## config.mk

```make
export PLATFORM = asap7
export DESIGN_NAME = ds_rx_downconverter
export DESIGN_NICKNAME = d
export VERILOG_FILES = /design/src/rtl/rx_pkg.sv /design/src/rtl/cic_decim3.sv /design/src/rtl/ds_rx_downconverter.sv
export SDC_FILE = /design/constraint.sdc
export NUM_CORES = 1
export LEC_CHECK = 0
export ABC_AREA = 1
export BUFFER_PORTS_ARGS = -buffer_cell BUFx2_ASAP7_75t_R
export CORE_UTILIZATION = 60
export CORNER = TC
export CTS_CLUSTER_DIAMETER = 8
export DETAILED_ROUTE_END_ITERATION = 7
export GPL_TIMING_DRIVEN = 0
export PLACE_DENSITY = 0.79
export SYNTH_ARGS = -nofsm -noshare
export SYNTH_HDL_FRONTEND = slang
export SYNTH_SLANG_ARGS = --single-unit
```

## constraint.sdc

```tcl
# times in ps, capacitances in fF
create_clock -name clk -period 2690 [get_ports clk]
set_input_delay 403.5 -clock clk [delete_from_list [all_inputs] [get_ports clk]]
set_output_delay 403.5 -clock clk [all_outputs]
set_load 2 [all_outputs]
```

## src/rtl/rx_pkg.sv

```systemverilog
// Shared definitions for the delta-sigma receive downconverter: widths,
// FSM state encoding, decimation-ratio decoding and saturation helpers.
package rx_pkg;

    localparam int PHASE_W   = 30;
    localparam int CIC_W     = 26;
    localparam int OUT_W     = 16;
    localparam int CIC_ORDER = 3;
    localparam int CNT_W     = 8;
    localparam int SHIFT_W   = 4;
    localparam int DC_W      = 24;

    // Index of the last discarded decimation tick while the CIC settles.
    localparam logic [1:0] SETTLE_LAST = 2'(CIC_ORDER - 1);

    typedef enum logic [1:0] {
        IDLE   = 2'd0,
        SETTLE = 2'd1,
        RUN    = 2'd2
    } rx_state_t;

    // Decimation ratio minus one, used as the terminal count of the block counter.
    function automatic logic [CNT_W-1:0] osr_to_rm1(input logic [1:0] lvl);
        case (lvl)
            2'd0:    return 8'd31;
            2'd1:    return 8'd63;
            2'd2:    return 8'd127;
            2'd3:    return 8'd255;
            default: return 8'd31;
        endcase
    endfunction

    // Right shift that maps full-scale R^3 onto the 16-bit output range.
    function automatic logic [SHIFT_W-1:0] osr_to_shift(input logic [1:0] lvl);
        case (lvl)
            2'd0:    return 4'd0;
            2'd1:    return 4'd3;
            2'd2:    return 4'd6;
            2'd3:    return 4'd9;
            default: return 4'd0;
        endcase
    endfunction

    // Clamp a wide two's-complement value into the 16-bit signed output range.
    function automatic logic [OUT_W-1:0] sat_out(input logic signed [CIC_W-1:0] v);
        if (v > 26'sd32767) begin
            return 16'h7FFF;
        end else if (v < -26'sd32768) begin
            return 16'h8000;
        end else begin
            return v[OUT_W-1:0];
        end
    endfunction

    // Flag that sat_out would clamp this value.
    function automatic logic is_sat_out(input logic signed [CIC_W-1:0] v);
        return (v > 26'sd32767) || (v < -26'sd32768);
    endfunction

    // Clamp a wide value into the 24-bit DC-removal state range.
    function automatic logic [DC_W-1:0] sat_dc(input logic signed [CIC_W-1:0] v);
        if (v > 26'sd8388607) begin
            return 24'h7FFFFF;
        end else if (v < -26'sd8388608) begin
            return 24'h800000;
        end else begin
            return v[DC_W-1:0];
        end
    endfunction

    // One step of y[n] = x[n] - x[n-1] + y[n-1] - (y[n-1] >>> 8), saturated to 24 bits.
    function automatic logic [DC_W-1:0] dc_next(input logic [OUT_W-1:0] x,
                                                input logic [OUT_W-1:0] x1,
                                                input logic [DC_W-1:0]  y1);
        logic signed [CIC_W-1:0] acc;
        acc = {{10{x[15]}}, x} - {{10{x1[15]}}, x1}
            + {{2{y1[23]}}, y1} - {{10{y1[23]}}, y1[23:8]};
        return sat_dc(acc);
    endfunction

endpackage

```

## src/rtl/cic_decim3.sv

```systemverilog
// Single-channel 3rd-order CIC decimator (differential delay 1) fed with a
// +/-1 sample. Integrators run every enabled cycle and wrap modulo 2^26;
// the comb chain, scaling and saturation are evaluated combinationally on
// the decimation tick so the caller can register the result on that edge.
module cic_decim3
    import rx_pkg::*;
(
    input  logic               clk,
    input  logic               reset_n,
    input  logic               clr,
    input  logic               en,
    input  logic               sample_pos,
    input  logic               tick,
    input  logic [SHIFT_W-1:0] shift,
    output logic [OUT_W-1:0]   value,
    output logic               sat
);

    logic signed [CIC_W-1:0] int1_r, int2_r, int3_r;
    logic signed [CIC_W-1:0] dly1_r, dly2_r, dly3_r;
    logic signed [CIC_W-1:0] x_s, int1_n_s, int2_n_s, int3_n_s;
    logic signed [CIC_W-1:0] comb1_s, comb2_s, comb3_s, scaled_s;

    // Integrator update including the current sample, then comb, scale and clamp.
    always_comb begin
        x_s      = 26'sd1;
        if (sample_pos) begin
            x_s = 26'sd1;
        end else begin
            x_s = -26'sd1;
        end
        int1_n_s = int1_r + x_s;
        int2_n_s = int2_r + int1_n_s;
        int3_n_s = int3_r + int2_n_s;
        comb1_s  = int3_n_s - dly1_r;
        comb2_s  = comb1_s - dly2_r;
        comb3_s  = comb2_s - dly3_r;
        scaled_s = comb3_s >>> shift;
        value    = sat_out(scaled_s);
        sat      = is_sat_out(scaled_s);
    end

    // Integrator and comb-delay registers; cleared by reset or a new reception.
    always_ff @(posedge clk) begin
        if (!reset_n || clr) begin
            int1_r <= 26'sd0;
            int2_r <= 26'sd0;
            int3_r <= 26'sd0;
            dly1_r <= 26'sd0;
            dly2_r <= 26'sd0;
            dly3_r <= 26'sd0;
        end else if (en) begin
            int1_r <= int1_n_s;
            int2_r <= int2_n_s;
            int3_r <= int3_n_s;
            if (tick) begin
                dly1_r <= int3_n_s;
                dly2_r <= comb1_s;
                dly3_r <= comb2_s;
            end
        end
    end

endmodule

```

## src/rtl/ds_rx_downconverter.sv

```systemverilog
// Delta-sigma receive downconverter: square-wave quadrature NCO, +/-1 mixer,
// two CIC decimators and the IDLE/SETTLE/RUN control sequence.
// Optional feature macro: RX_DC_BLOCK_EN adds a first-order DC-removal
// filter per channel on the emitted samples.
module ds_rx_downconverter
    import rx_pkg::*;
(
    input  logic               clk,
    input  logic               reset_n,
    input  logic [PHASE_W-1:0] f_c,
    input  logic [1:0]         osr_level,
    input  logic               start,
    input  logic               stop,
    input  logic               ds_in,
    output logic               active,
    output logic               sample_valid,
    output logic [OUT_W-1:0]   i_out,
    output logic [OUT_W-1:0]   q_out,
    output logic               overflow
);

    rx_state_t          state_r, state_n_s;
    logic [PHASE_W-1:0] f_c_r, phase_r;
    logic [CNT_W-1:0]   rm1_r, cnt_r;
    logic [SHIFT_W-1:0] shift_r;
    logic [1:0]         settle_cnt_r;
    logic               stop_pend_r;

    logic               run_s, tick_s, clr_s, stop_hit_s, emit_s;
    logic [1:0]         quad_s;
    logic               mix_i_pos_s, mix_q_pos_s;
    logic [OUT_W-1:0]   cic_i_s, cic_q_s, out_i_s, out_q_s;
    logic               sat_i_s, sat_q_s, sat_any_s;

    // Control strobes derived from the current state and block counter.
    always_comb begin
        run_s      = (state_r != IDLE);
        tick_s     = run_s && (cnt_r == rm1_r);
        clr_s      = (state_r == IDLE) && start;
        stop_hit_s = tick_s && (stop || stop_pend_r);
        emit_s     = tick_s && (state_r == RUN);
    end

    // Square-wave LO from the NCO quadrant; mixing two +/-1 values is an XNOR.
    always_comb begin
        quad_s      = phase_r[PHASE_W-1 -: 2];
        mix_i_pos_s = ~(ds_in ^ ~(quad_s[1] ^ quad_s[0]));
        mix_q_pos_s = ~(ds_in ^ ~quad_s[1]);
    end

    // Next-state logic: three ticks to settle, any tick after a stop ends reception.
    always_comb begin
        state_n_s = state_r;
        case (state_r)
            IDLE: begin
                if (start) begin
                    state_n_s = SETTLE;
                end else begin
                    state_n_s = IDLE;
                end
            end
            SETTLE: begin
                if (stop_hit_s) begin
                    state_n_s = IDLE;
                end else if (tick_s && (settle_cnt_r == SETTLE_LAST)) begin
                    state_n_s = RUN;
                end else begin
                    state_n_s = SETTLE;
                end
            end
            RUN: begin
                if (stop_hit_s) begin
                    state_n_s = IDLE;
                end else begin
                    state_n_s = RUN;
                end
            end
            default: state_n_s = IDLE;
        endcase
    end

    // State register.
    always_ff @(posedge clk) begin
        if (!reset_n) begin
            state_r <= IDLE;
        end else begin
            state_r <= state_n_s;
        end
    end

    // Configuration latch, NCO phase, block counter, settle counter and stop request.
    always_ff @(posedge clk) begin
        if (!reset_n) begin
            f_c_r        <= 30'd0;
            rm1_r        <= 8'd31;
            shift_r      <= 4'd0;
            phase_r      <= 30'd0;
            cnt_r        <= 8'd0;
            settle_cnt_r <= 2'd0;
            stop_pend_r  <= 1'b0;
        end else if (clr_s) begin
            f_c_r        <= f_c;
            rm1_r        <= osr_to_rm1(osr_level);
            shift_r      <= osr_to_shift(osr_level);
            phase_r      <= 30'd0;
            cnt_r        <= 8'd0;
            settle_cnt_r <= 2'd0;
            stop_pend_r  <= 1'b0;
        end else if (run_s) begin
            phase_r <= phase_r + f_c_r;
            if (tick_s) begin
                cnt_r <= 8'd0;
            end else begin
                cnt_r <= cnt_r + 8'd1;
            end
            if (tick_s && (state_r == SETTLE)) begin
                settle_cnt_r <= settle_cnt_r + 2'd1;
            end
            if (stop_hit_s) begin
                stop_pend_r <= 1'b0;
            end else if (stop) begin
                stop_pend_r <= 1'b1;
            end
        end
    end

    cic_decim3 u_cic_i (
        .clk        (clk),
        .reset_n    (reset_n),
        .clr        (clr_s),
        .en         (run_s),
        .sample_pos (mix_i_pos_s),
        .tick       (tick_s),
        .shift      (shift_r),
        .value      (cic_i_s),
        .sat        (sat_i_s)
    );

    cic_decim3 u_cic_q (
        .clk        (clk),
        .reset_n    (reset_n),
        .clr        (clr_s),
        .en         (run_s),
        .sample_pos (mix_q_pos_s),
        .tick       (tick_s),
        .shift      (shift_r),
        .value      (cic_q_s),
        .sat        (sat_q_s)
    );

`ifdef RX_DC_BLOCK_EN
    logic [OUT_W-1:0] x1_i_r, x1_q_r;
    logic [DC_W-1:0]  y1_i_r, y1_q_r, y_i_s, y_q_s;

    // DC-removal step on the tick, feeding the output register in the same cycle.
    always_comb begin
        y_i_s     = dc_next(cic_i_s, x1_i_r, y1_i_r);
        y_q_s     = dc_next(cic_q_s, x1_q_r, y1_q_r);
        out_i_s   = sat_out({{2{y_i_s[23]}}, y_i_s});
        out_q_s   = sat_out({{2{y_q_s[23]}}, y_q_s});
        sat_any_s = sat_i_s || sat_q_s
                 || is_sat_out({{2{y_i_s[23]}}, y_i_s})
                 || is_sat_out({{2{y_q_s[23]}}, y_q_s});
    end

    // DC filter history, advanced only on emitted samples.
    always_ff @(posedge clk) begin
        if (!reset_n || clr_s) begin
            x1_i_r <= 16'd0;
            x1_q_r <= 16'd0;
            y1_i_r <= 24'd0;
            y1_q_r <= 24'd0;
        end else if (emit_s) begin
            x1_i_r <= cic_i_s;
            x1_q_r <= cic_q_s;
            y1_i_r <= y_i_s;
            y1_q_r <= y_q_s;
        end
    end
`else
    // Scaled CIC outputs go straight to the output register.
    always_comb begin
        out_i_s   = cic_i_s;
        out_q_s   = cic_q_s;
        sat_any_s = sat_i_s || sat_q_s;
    end
`endif

    // Registered outputs: status, valid strobe, held samples and sticky overflow.
    always_ff @(posedge clk) begin
        if (!reset_n) begin
            active       <= 1'b0;
            sample_valid <= 1'b0;
            i_out        <= 16'd0;
            q_out        <= 16'd0;
            overflow     <= 1'b0;
        end else begin
            active       <= (state_n_s != IDLE);
            sample_valid <= emit_s;
            if (emit_s) begin
                i_out <= out_i_s;
                q_out <= out_q_s;
            end
            if (clr_s) begin
                overflow <= 1'b0;
            end else if (emit_s && sat_any_s) begin
                overflow <= 1'b1;
            end
        end
    end

endmodule

```

* Word-level counts from Yosys, hierarchy flattened *
Cells that the tools add are included.
W data, S select, Z words.

word-level totals
  register bits = 432

operators by class
  reductions and logical operators = 22
  bitwise gates (word level) = 6
  $add $sub $neg = 15
  shift operators = 2
  equal/unequal tests = 7
  order comparisons = 4
  mux-type cells = 16

operators by type and width
  kind                    number
  $add A26 B26 Y26        6
  $sub A26 B26 Y26        6
  $mux W16                4
  $gt A26 B16 Y1 const B  2
  $lt A26 B16 Y1 const B  2
  $mux W26                2
  $sshr A26 B4 Y26        2
  $pmux W8 S4             1
  $add A30 B30 Y30        1
  $pmux W4 S4             1
  $add A8 B1 Y8 const B   1
  $eq A2 B2 Y1 const B    4
  $eq A8 B8 Y1            1
  $mux W8                 1
  $logic_and A1 B1 Y1     7
  $mux W2                 3
  $pmux W2 S3             1
  $reduce_and A2 Y1       3
  $reduce_bool A2 Y1      3
  $logic_or A1 B1 Y1      5
  $eq A2 B1 Y1 const B    2
  $logic_not A2 Y1        2
  $mux W1                 3
  $not A1 Y1              3
  4 further kinds         6

* Logic depth before layout (Yosys ltp) *
Gate-level depths: netlist of run 1.

  word-level depth = 15
  gate-level depth with buffers = 61

* Cells and area by module *
A second synthesis of run 1 with hierarchy kept.

second synthesis, totals
  cells, all modules = 6207
  area total of the unflattened synthesis = 698.819 um^2

modules (own cells, without submodules)
  module                cells each  instances  area an instance (um^2)
  cic_decim3 (u_cic_i)  2696        1          299.604
  cic_decim3 (u_cic_q)  2710        1          299.240
  ds_rx_downconverter   801         1          99.975

* Least setup slack after synthesis of run 1 *
Ideal clock, no wire load.

  path type = input port to flip-flop
  start = input ds_in
  end = register q_out[5]
  slack = 741.5 ps
  required time = 2669.2 ps
  library setup time = 20.8 ps
  arrival time = 1927.8 ps
  stages on the path = 52
  buffers on the path = 4
  cells stage by stage = BUFx6f > XNOR2x2 > BUFx3 > BUFx2 > FAx1 > INVx1 > FAx1 > FAx1 > INVx1 > FAx1 > FAx1 > INVx1 > FAx1 > FAx1 > XNOR2x2 > AO21x1 > INVx1 > AOI21x1 > (+16 left out) > NAND2x2 > XOR2x1 > NAND2x1 > AOI21x1 > AOI21x1 > OAI21x1 > NAND3x1 > NAND2x2 > AND2x4 > INVx3 > OAI21x1 > NOR2x1 > AOI21x1 > NOR2x1 > AOI21x1 > NOR2x2 > BUFx6f > AOI221x1

between the ends
  cells in the longest elaborated chain, start to end = 12
  elaborated cells between the ends (all ways) = 13
  those cells by class = 6 x add/sub; 2 x order compare; 1 x shift; 3 x mux; 1 x bitwise

ends and longest elaborated chain
  element                  line                        source
  start, declared          ds_rx_downconverter.sv:14   input logic ds_in,
  $xor A1 B1 Y1 (*)        ds_rx_downconverter.sv:48   mix_q_pos_s = ~(ds_in ^ ~quad_s[1]);
  $mux W26 (*)             cic_decim3.sv:27            if (sample_pos) begin
  $add A26 B26 Y26 (*)     cic_decim3.sv:32            int1_n_s = int1_r + x_s;
  net u_cic_q.int1_n_s[1]  cic_decim3.sv:21            logic signed [CIC_W-1:0] x_s, int1_n_s, int2_n_s, int3_n_s;
  $add A26 B26 Y26 (*)     cic_decim3.sv:33            int2_n_s = int2_r + int1_n_s;
  net u_cic_q.int2_n_s[2]  cic_decim3.sv:21
  $add A26 B26 Y26 (*)     cic_decim3.sv:34            int3_n_s = int3_r + int2_n_s;
  $sub A26 B26 Y26 (*)     cic_decim3.sv:35            comb1_s = int3_n_s - dly1_r;
  $sub A26 B26 Y26 (*)     cic_decim3.sv:36            comb2_s = comb1_s - dly2_r;
  $sub A26 B26 Y26 (*)     cic_decim3.sv:37            comb3_s = comb2_s - dly3_r;
  $sshr A26 B4 Y26 (*)     cic_decim3.sv:38            scaled_s = comb3_s >>> shift;
  $lt A26 B16 Y1           rx_pkg.sv:48                end else if (v < -26'sd32768) begin
  $mux W16                 rx_pkg.sv:48
  $mux W16 (*)             rx_pkg.sv:46                if (v > 26'sd32767) begin
  end signal, assigned     ds_rx_downconverter.sv:202  q_out <= out_q_s;
  end, declared            ds_rx_downconverter.sv:18   output logic [OUT_W-1:0] q_out,

Mark *: on every way through the listed nets, which the timed path passes. The rest lies on a longest branch.
A chain may end at the register's enable or synchronous reset.

* Worst setup path after layout of run 1 *
  start = input ds_in
  end = register q_out[7]

Same word-level chain as after synthesis.

==> metrics.yaml, run 1 <==
detailed_routing:
  drcViolationCount: 0
  route.vias.total: 49100
  detailedRoute.firstPassIterationCount: 4
  drt-m2-wl_um: 5210
  drt-vias-per-instance: 7.81
  ant_nets: 0
  m3_wirelength_um: 7280
  wl_um: 14300
  routed_length_on_m4_um: 1610
  initialDrtViolationCount: 875
  avgRoutedWirePerCell_um: 2.28
clock_network:
  clkTransAtPathRegs_ps: 16
  post_cts_resized: 0
  cts_hold_buf: 0
  ctsRootBufferMaster: "BUFx8_ASAP7_75t_R"
  worst_skew_pair.late_latency_ps: 107
  tritoncts: "done"
  clock_tree.htree_level_count: 2
  post_cts.repair.setup_buffers: 0
  clock_sinks: 426
  tritoncts.num_buffers: 45
  cts-root-to-sink-buffers: 3
grt:
  grt_pass1_vias: 44400
  pin_count_of_the_biggest_net_entering_global_routing: 23
  grtUsageTotal_pct: 13.9
  grt_remaining_overflow: 0
  grt_pass1_wl_um: 22600
yosys:
  syn-mean-instance-area_um2: 0.114
  netlist.top_cell.by_area: "DFFHQNx1_ASAP7_75t_R"
  syn-instance-count: 5827
  synth.yosys.warnings: 1
  synth_cell_type_count: 46
  synthesis.nets: 5919
  ys_seq_area_share_pct: 18.7
  synth.top_cell.area_share_pct: 18.7
  synth_area_um2: 663
  flip_flop_and_latch_count_after_synthesis: 426
  synth_area_leaders: "DFFHQNx1_ASAP7_75t_R 19%, AOI21x1_ASAP7_75t_R 13%, OAI21x1_ASAP7_75t_R 10%"
pwr:
  vdd.ir_drop.worst_uv: 1310
  power.total_mw: 1.85
  cellPowerDensity_nw_per_um2: 2640
  leakagePower_nw: 581
floorplanning:
  top_level_ports: 72
  initial_core_util_pct: 60.6
  dieArea_um2: 1240
  rows: 122
  fp.dieW_um: 35.2
  die_span_in_y_um: 35.2
  core-area_um2: 1090
setup_path:
  crit_path_max_incr_delay_ps: 158
  arrival_ps: 2167
  critPathMaxFanout: 10
  critPathMostFrequentCell: "AOI21x1_ASAP7_75t_R"
  setup.worst_path.start_class: "input port"
  worstSetupEndpointType: "register"
  r2r_setup_slack_ps: 827
  cp_data_required_time_ps: 2770
  critical-path-slowest-cell: "FAx1_ASAP7_75t_R"
  critPathKind: "in2reg"
sta:
  max-slew-margin-rel_pct: 31.7
  fin_setup_tns_ps: 0
  timing_hold_violations_final: 0
  timing_worst_slew_pin_value_ps: 219
  fmaxAchievable_mhz: 479
  final-setup-viol-count: 0
  report.final.slew_viol_count: 0
  final.period_utilization_pct: 77.6
  grt_setup_unrepaired: "no"
  timing.clock.skew_ps: 13.4
  fin_hold_ws_ps: 51.0
  final.min_clock_period_ps: 2087
finish:
  fillCellCount: 5835
  multi_input_comb_area_um2: 484
  most-common-layout-cells: "849 x INVx1_ASAP7_75t_R, 745 x AOI21x1_ASAP7_75t_R, 623 x NAND2x1_ASAP7_75t_R"
  share_of_layout_cells_above_drive_strength_1_pct: 20.4
  antenna_cells_inserted: 0
  post_layout_nets: 6036
  ff_latch_area_um2: 124
  area_growth_pct: 6.00
  mostFrequentLayoutCell: "INVx1_ASAP7_75t_R"
job:
  timing.max_cap.violations: 0
place:
  final_weighted_congestion_of_routability_driven_global_placement: 0.608
  port_buffers: 70
  detailed_place_hpwl_um: 11900
min_path:
  worst_hold_path_type: "reg2reg"
run_status:
  status: "complete, no violations"
[cells in the mapped netlist, drive strengths merged]
library cell,count
AO32,100
XNOR2,55
AOI211,11
AO221,10
AND2,165
NOR3,59
AND5,1
AO31,1
BUF,196
OA211,58
DFFHQN,426
OR4,1
OR2,13
AND3,45
FA,55
OR3,23
OA21,164
OAI22,16
NAND3,178
AOI21,745
OA22,2
AOI221,17
AOI22,1
AND4,1
NAND2,663
AO22,34
INV,886
MAJ,26
AO21,399
OAI21,584
XOR2,275
NOR2,617
[layout make-up]
| cell class | instances | share of cell area (%) |
|---|---|---|
| repair buffers | 70 | 0.726 |
| well taps | 306 | 1.27 |
| clock buffers | 50 | 2.13 |
| multi-input cells | 4319 | 68.9 |
| inverters | 886 | 5.61 |
| plain buffers | 196 | 2.19 |
| flip-flops and latches | 426 | 17.7 |
| clock inverters | 34 | 1.53 |
[flip-flops by register name, indices dropped and copies added, names as in the netlist, 3 cells and up]
name,count
cnt_r,8
f_c_r,30
i_out,16
phase_r,30
q_out,16
rm1_r,3
shift_r,3
u_cic_i.dly1_r,26
u_cic_i.dly2_r,26
u_cic_i.dly3_r,26
u_cic_i.int1_r,26
u_cic_i.int2_r,26
u_cic_i.int3_r,26
u_cic_q.dly1_r,26
u_cic_q.dly2_r,26
u_cic_q.dly3_r,26
u_cic_q.int1_r,26
u_cic_q.int2_r,26
u_cic_q.int3_r,26
[final timing paths]
kind / end / depth (start not counted) / from
max reg2reg: i_out[9] / 51 / phase_r[28]
min: u_cic_q.dly3_r[0] / 1 / u_cic_q.dly3_r[0]
min reg2reg: u_cic_q.dly3_r[0] / 1 / u_cic_q.dly3_r[0]
max: q_out[7] / 55 / ds_in
[routing by layer]
metal / GRT usage [%] / up-vias / share of wire, %
M4: 2.12 / 154 / 11
M7: 0 / - / 0
M2: 33.7 / 27000 / 36
M5: 1.60 / 0 / 1.4
M6: 0 / 0 / 0
M1: - / 19400 / -
M3: 29.8 / 2522 / 51
[worst max-delay path: cells and delay by family]
kind,cells,cell delay [ps]
compound gates,18,346
simple gates,14,317
buf+inv,12,287
xor+xnor,3,147
fa+ha+maj,8,645
[power breakdown]
group | internal, mW | switching [mW] | total [mW] | leakage (nW)
clock network | 0.133 | 0.115 | 0.249 | 32.3
registers | 0.199 | 0.00776 | 0.207 | 94.0
logic | 0.519 | 0.878 | 1.40 | 455
total | 0.851 | 1.00 | 1.85 | 581
[per-stage QoR]
stage	cells	cell area [um2]	utilization (%)	worst slack (ps)
after floorplan	5827	663	-	741
after global placement	6203	677	61.9	520
after CTS	6287	703	64.2	615
after detailed placement	6203	677	61.9	509
final	6287	703	64.2	603
after global routing	6287	703	64.2	540
[cells by family after synthesis]
| logic type | Yosys count | share of synthesized area, % |
|---|---|---|
| buffers and inverters | 1082 | 8.26 |
| adder cells (fa/ha/maj) | 81 | 2.21 |
| AND/OR/NAND/NOR | 1766 | 26.7 |
| XOR/XNOR | 330 | 7.99 |
| flip-flops | 426 | 18.7 |
| AO/OA/AOI/OAI | 2142 | 36.1 |
(Power assumes the default switching activity.)
==> run 2: changes to the inputs <==
--- a/config.mk
+++ b/config.mk
@@ -7,12 +7,12 @@
 export LEC_CHECK = 0
 export ABC_AREA = 1
 export BUFFER_PORTS_ARGS = -buffer_cell BUFx2_ASAP7_75t_R
-export CORE_UTILIZATION = 60
+export CORE_UTILIZATION = 58
 export CORNER = TC
 export CTS_CLUSTER_DIAMETER = 8
 export DETAILED_ROUTE_END_ITERATION = 7
 export GPL_TIMING_DRIVEN = 0
-export PLACE_DENSITY = 0.79
+export PLACE_DENSITY = 0.8
 export SYNTH_ARGS = -nofsm -noshare
 export SYNTH_HDL_FRONTEND = slang
 export SYNTH_SLANG_ARGS = --single-unit
==> constraint.sdc (replaced) <==
# times in ps, capacitances in fF
create_clock -name clk -period 1726 [get_ports clk]
set_input_delay 258.9 -clock clk [delete_from_list [all_inputs] [get_ports clk]]
set_output_delay 258.9 -clock clk [all_outputs]
set_load 2 [all_outputs]
==> run 2 against run 1 <==
Flip-flop and latch count unchanged. Final cell count up 0.95%. First-iteration DRC count increased by 2.3%. Critical path type unchanged. Largest power group unchanged.
==> metrics.yaml, run 2 (synthesis results as in run 1) <==
clock_network:
  ctsRootBufferMaster: "BUFx8_ASAP7_75t_R"
  tritoncts: "done"
  worst_skew_pair.late_latency_ps: 106  # about the same
  cts_hold_buf: 0  # unchanged
  tritoncts.num_buffers: 43  # -4.4%
  clock_tree.htree_level_count: 2  # unchanged
  clock_sinks: 426  # unchanged
  clkTransAtPathRegs_ps: 15  # about the same
  cts-root-to-sink-buffers: 3  # unchanged
place:
  preCtsSetupSlack_ps: -305  # -814 ps
  detailed_place_hpwl_um: 11900  # about the same
  post-place-cells: 6208  # +0.081%
  final_weighted_congestion_of_routability_driven_global_placement: 0.609  # +0.13%
  port_buffers: 70  # unchanged
min_path:
  hold-path-endpoint: "u_cic_i.dly3_r[1]"
  whs_path_depth: 1  # unchanged
  worst_hold_path_type: "reg2reg"
  launch_point_of_the_worst_hold_path: "u_cic_i.dly3_r[1]"
detailed_routing:
  wl_um: 14300  # -0.15%
  ant_nets: 0  # unchanged
  route.vias.total: 49500  # +0.73%
  m3_wirelength_um: 7330  # +0.66%
  avgRoutedWirePerCell_um: 2.25  # -1.1%
  detailedRoute.firstPassIterationCount: 5  # +1
  routed_length_on_m4_um: 1590  # -1.5%
  drcViolationCount: 0  # unchanged
  drt-vias-per-instance: 7.79  # -0.22%
  drt-m2-wl_um: 5130  # -1.4%
  initialDrtViolationCount: 895  # +2.3%
finish:
  largestRegisters: "f_c_r (30), phase_r (30)"
  fillCellCount: 5835  # unchanged
  most-common-layout-cells: "847 x INVx1_ASAP7_75t_R, 745 x AOI21x1_ASAP7_75t_R, 618 x NAND2x1_ASAP7_75t_R"
  instances_no_fill: 6347  # +0.95%
  multi_input_comb_area_um2: 484  # +0.11%
  area_growth_pct: 6.44
  post_layout_nets: 6095  # +0.98%
  ff_latch_area_um2: 124  # unchanged
  mostFrequentLayoutCell: "INVx1_ASAP7_75t_R"
  antenna_cells_inserted: 0  # unchanged
  share_of_layout_cells_above_drive_strength_1_pct: 21.3  # +0.89 points
setup_path:
  cp_data_required_time_ps: 1805  # -965 ps
  arrival_ps: 1754  # -413 ps
  critPathMaxFanout: 10  # unchanged
  reg2reg_to: "i_out[9]"
  crit_path_max_incr_delay_ps: 46  # -112 ps
  critPathKind: "in2reg"
  r2r_cells: 53  # +3.9%
  regToRegStartpoint: "phase_r[28]"
  critical-path-slowest-cell: "XNOR2x2_ASAP7_75t_R"
  r2r_setup_slack_ps: 115  # -712 ps
  worstSetupEndpointType: "register"
  critPathMostFrequentCell: "AOI21x1_ASAP7_75t_R"
  setup.worst_path.start_class: "input port"
floorplanning:
  initial_core_util_pct: 58.7  # -1.9 points
  rows: 124  # +1.6%
  die_span_in_y_um: 35.8  # +1.6%
  core-area_um2: 1130  # +3.3%
  dieArea_um2: 1280  # +3.2%
  fp.dieW_um: 35.8  # +1.6%
  top_level_ports: 72  # unchanged
pwr:
  power.internal_mw: 1.34  # +57%
  swShare_pct: 53.7  # -0.36 points
  vdd.ir_drop.worst_uv: 2180  # +67%
  switchingPower_mw: 1.55  # +55%
  leakagePower_nw: 587  # +0.99%
  part_of_the_total_power_dissipated_in_sequential_elements_pct: 11.2  # about the same
  clockPowerShare_pct: 12.0  # -1.4 points
  cellPowerDensity_nw_per_um2: 4090  # +55%
  power.total_mw: 2.88  # +56%
  pwr-share-comb_pct: 76.8  # +1.4 points
sta:
  setup_ws_ps: 50.8  # -552 ps
  report.final.slew_viol_count: 0  # unchanged
  timing_worst_slew_pin_value_ps: 162  # -56.7 ps
  final.period_utilization_pct: 97.1
  max-slew-margin-rel_pct: 49.4  # +18 points
  final-setup-viol-count: 0  # unchanged
  timing_hold_violations_final: 0  # unchanged
  timing.clock.skew_ps: 13.2  # -0.207 ps
  final.min_clock_period_ps: 1675
  fmaxAchievable_mhz: 597
grt:
  grt_pass1_wl_um: 22600  # about the same
  grt_remaining_overflow: 0  # unchanged
  grt_pass1_vias: 44400  # +0.016%
  pin_count_of_the_biggest_net_entering_global_routing: 22  # -4.3%
  grtUsageTotal_pct: 13.4  # -0.51 points
run_status:
  status: "complete, no violations"
job:
  timing.max_cap.violations: 0  # unchanged
-- run 2: cell count changes in the layout (fill, tap and decap cells not counted), moves of 3 or more --
cell,previous run,this run
BUFx6f_ASAP7_75t_R,7,10
CKINVDCx14_ASAP7_75t_R,6,0
NAND2x1_ASAP7_75t_R,623,618
INVx13_ASAP7_75t_R,4,1
NAND2x2_ASAP7_75t_R,40,45
INVx8_ASAP7_75t_R,2,5
BUFx10_ASAP7_75t_R,0,3
BUFx3_ASAP7_75t_R,3,61
BUFx16f_ASAP7_75t_R,42,38
-- run 2: cell type report --
| type | count | share of cell area [%] |
|---|---|---|
| multi-input combinational | 4319 | 68.7 |
| sequential | 426 | 17.6 |
| inverter | 886 | 5.59 |
| buffer | 196 | 2.24 |
| clock buffer | 48 | 1.97 |
| timing repair buffer | 131 | 1.50 |
| tap | 311 | 1.29 |
| clock inverter | 30 | 1.16 |
-- run 2: per-layer routing --
layer / up-vias / part of all wire (%) / track usage [%]
M7: - / 0 / 0
M6: 0 / 0.028 / 0
M5: 6 / 1.6 / 1.66
M4: 157 / 11 / 2.12
M3: 2616 / 51 / 28.6
M2: 27200 / 36 / 32.2
M1: 19500 / - / -
-- run 2: metrics by stage --
stage / hold slack (ps) / instance area, um2 / utilization, % / setup TNS (ps)
global placement: 50.9 / 677 / 60.0 / -7943
detailed placement: 51.3 / 677 / 60.0 / -8655
CTS: 51.5 / 702 / 62.1 / 0
global route: 52.2 / 705 / 62.4 / -38.8
floorplan: 49.8 / 663 / - / -1422
finish: 51.3 / 705 / 62.4 / 0
-- run 2: worst max-delay path by stage --
| stage | start | endpoint | slack (ps) | depth (start not counted) |
|---|---|---|---|---|
| 5_1_grt | ds_in | q_out[12] | -5 | 57 |
| 4_1_cts | ds_in | q_out[14] | 5 | 57 |
| 2_1_floorplan | ds_in | i_out[2] | -56 | 52 |
| 3_5_place_dp | ds_in | i_out[9] | -305 | 52 |
| 3_3_place_gp | ds_in | i_out[7] | -280 | 52 |
| 6_report | ds_in | q_out[11] | 51 | 58 |
-- run 2: power groups by stage --
| stage | clock network (mW) | logic, mW | registers, mW |
|---|---|---|---|
| floorplan | 0 | 1.97 | 0.330 |
| global placement | 0 | 2.15 | 0.331 |
| detailed placement | 0 | 2.17 | 0.331 |
| CTS | 0.346 | 2.19 | 0.323 |
| global route | 0.356 | 2.32 | 0.323 |
| finish | 0.345 | 2.22 | 0.322 |
-- run 2: critical path: cells and delay by family --
kind            cells  cell delay [ps]
compound gates     20              551
simple gates       20              434
buf+inv            13              278
fa+ha+maj           3              117
xor+xnor            2               91
-- run 2: repair_timing --
action | 4_1_cts | 5_1_grt
pin swaps | 16 | 22
setup buffers | 26 | 35
gates resized for setup | 0 | 8
endpoints found under the setup margin | 32 | 31
cloned | 0 | 0
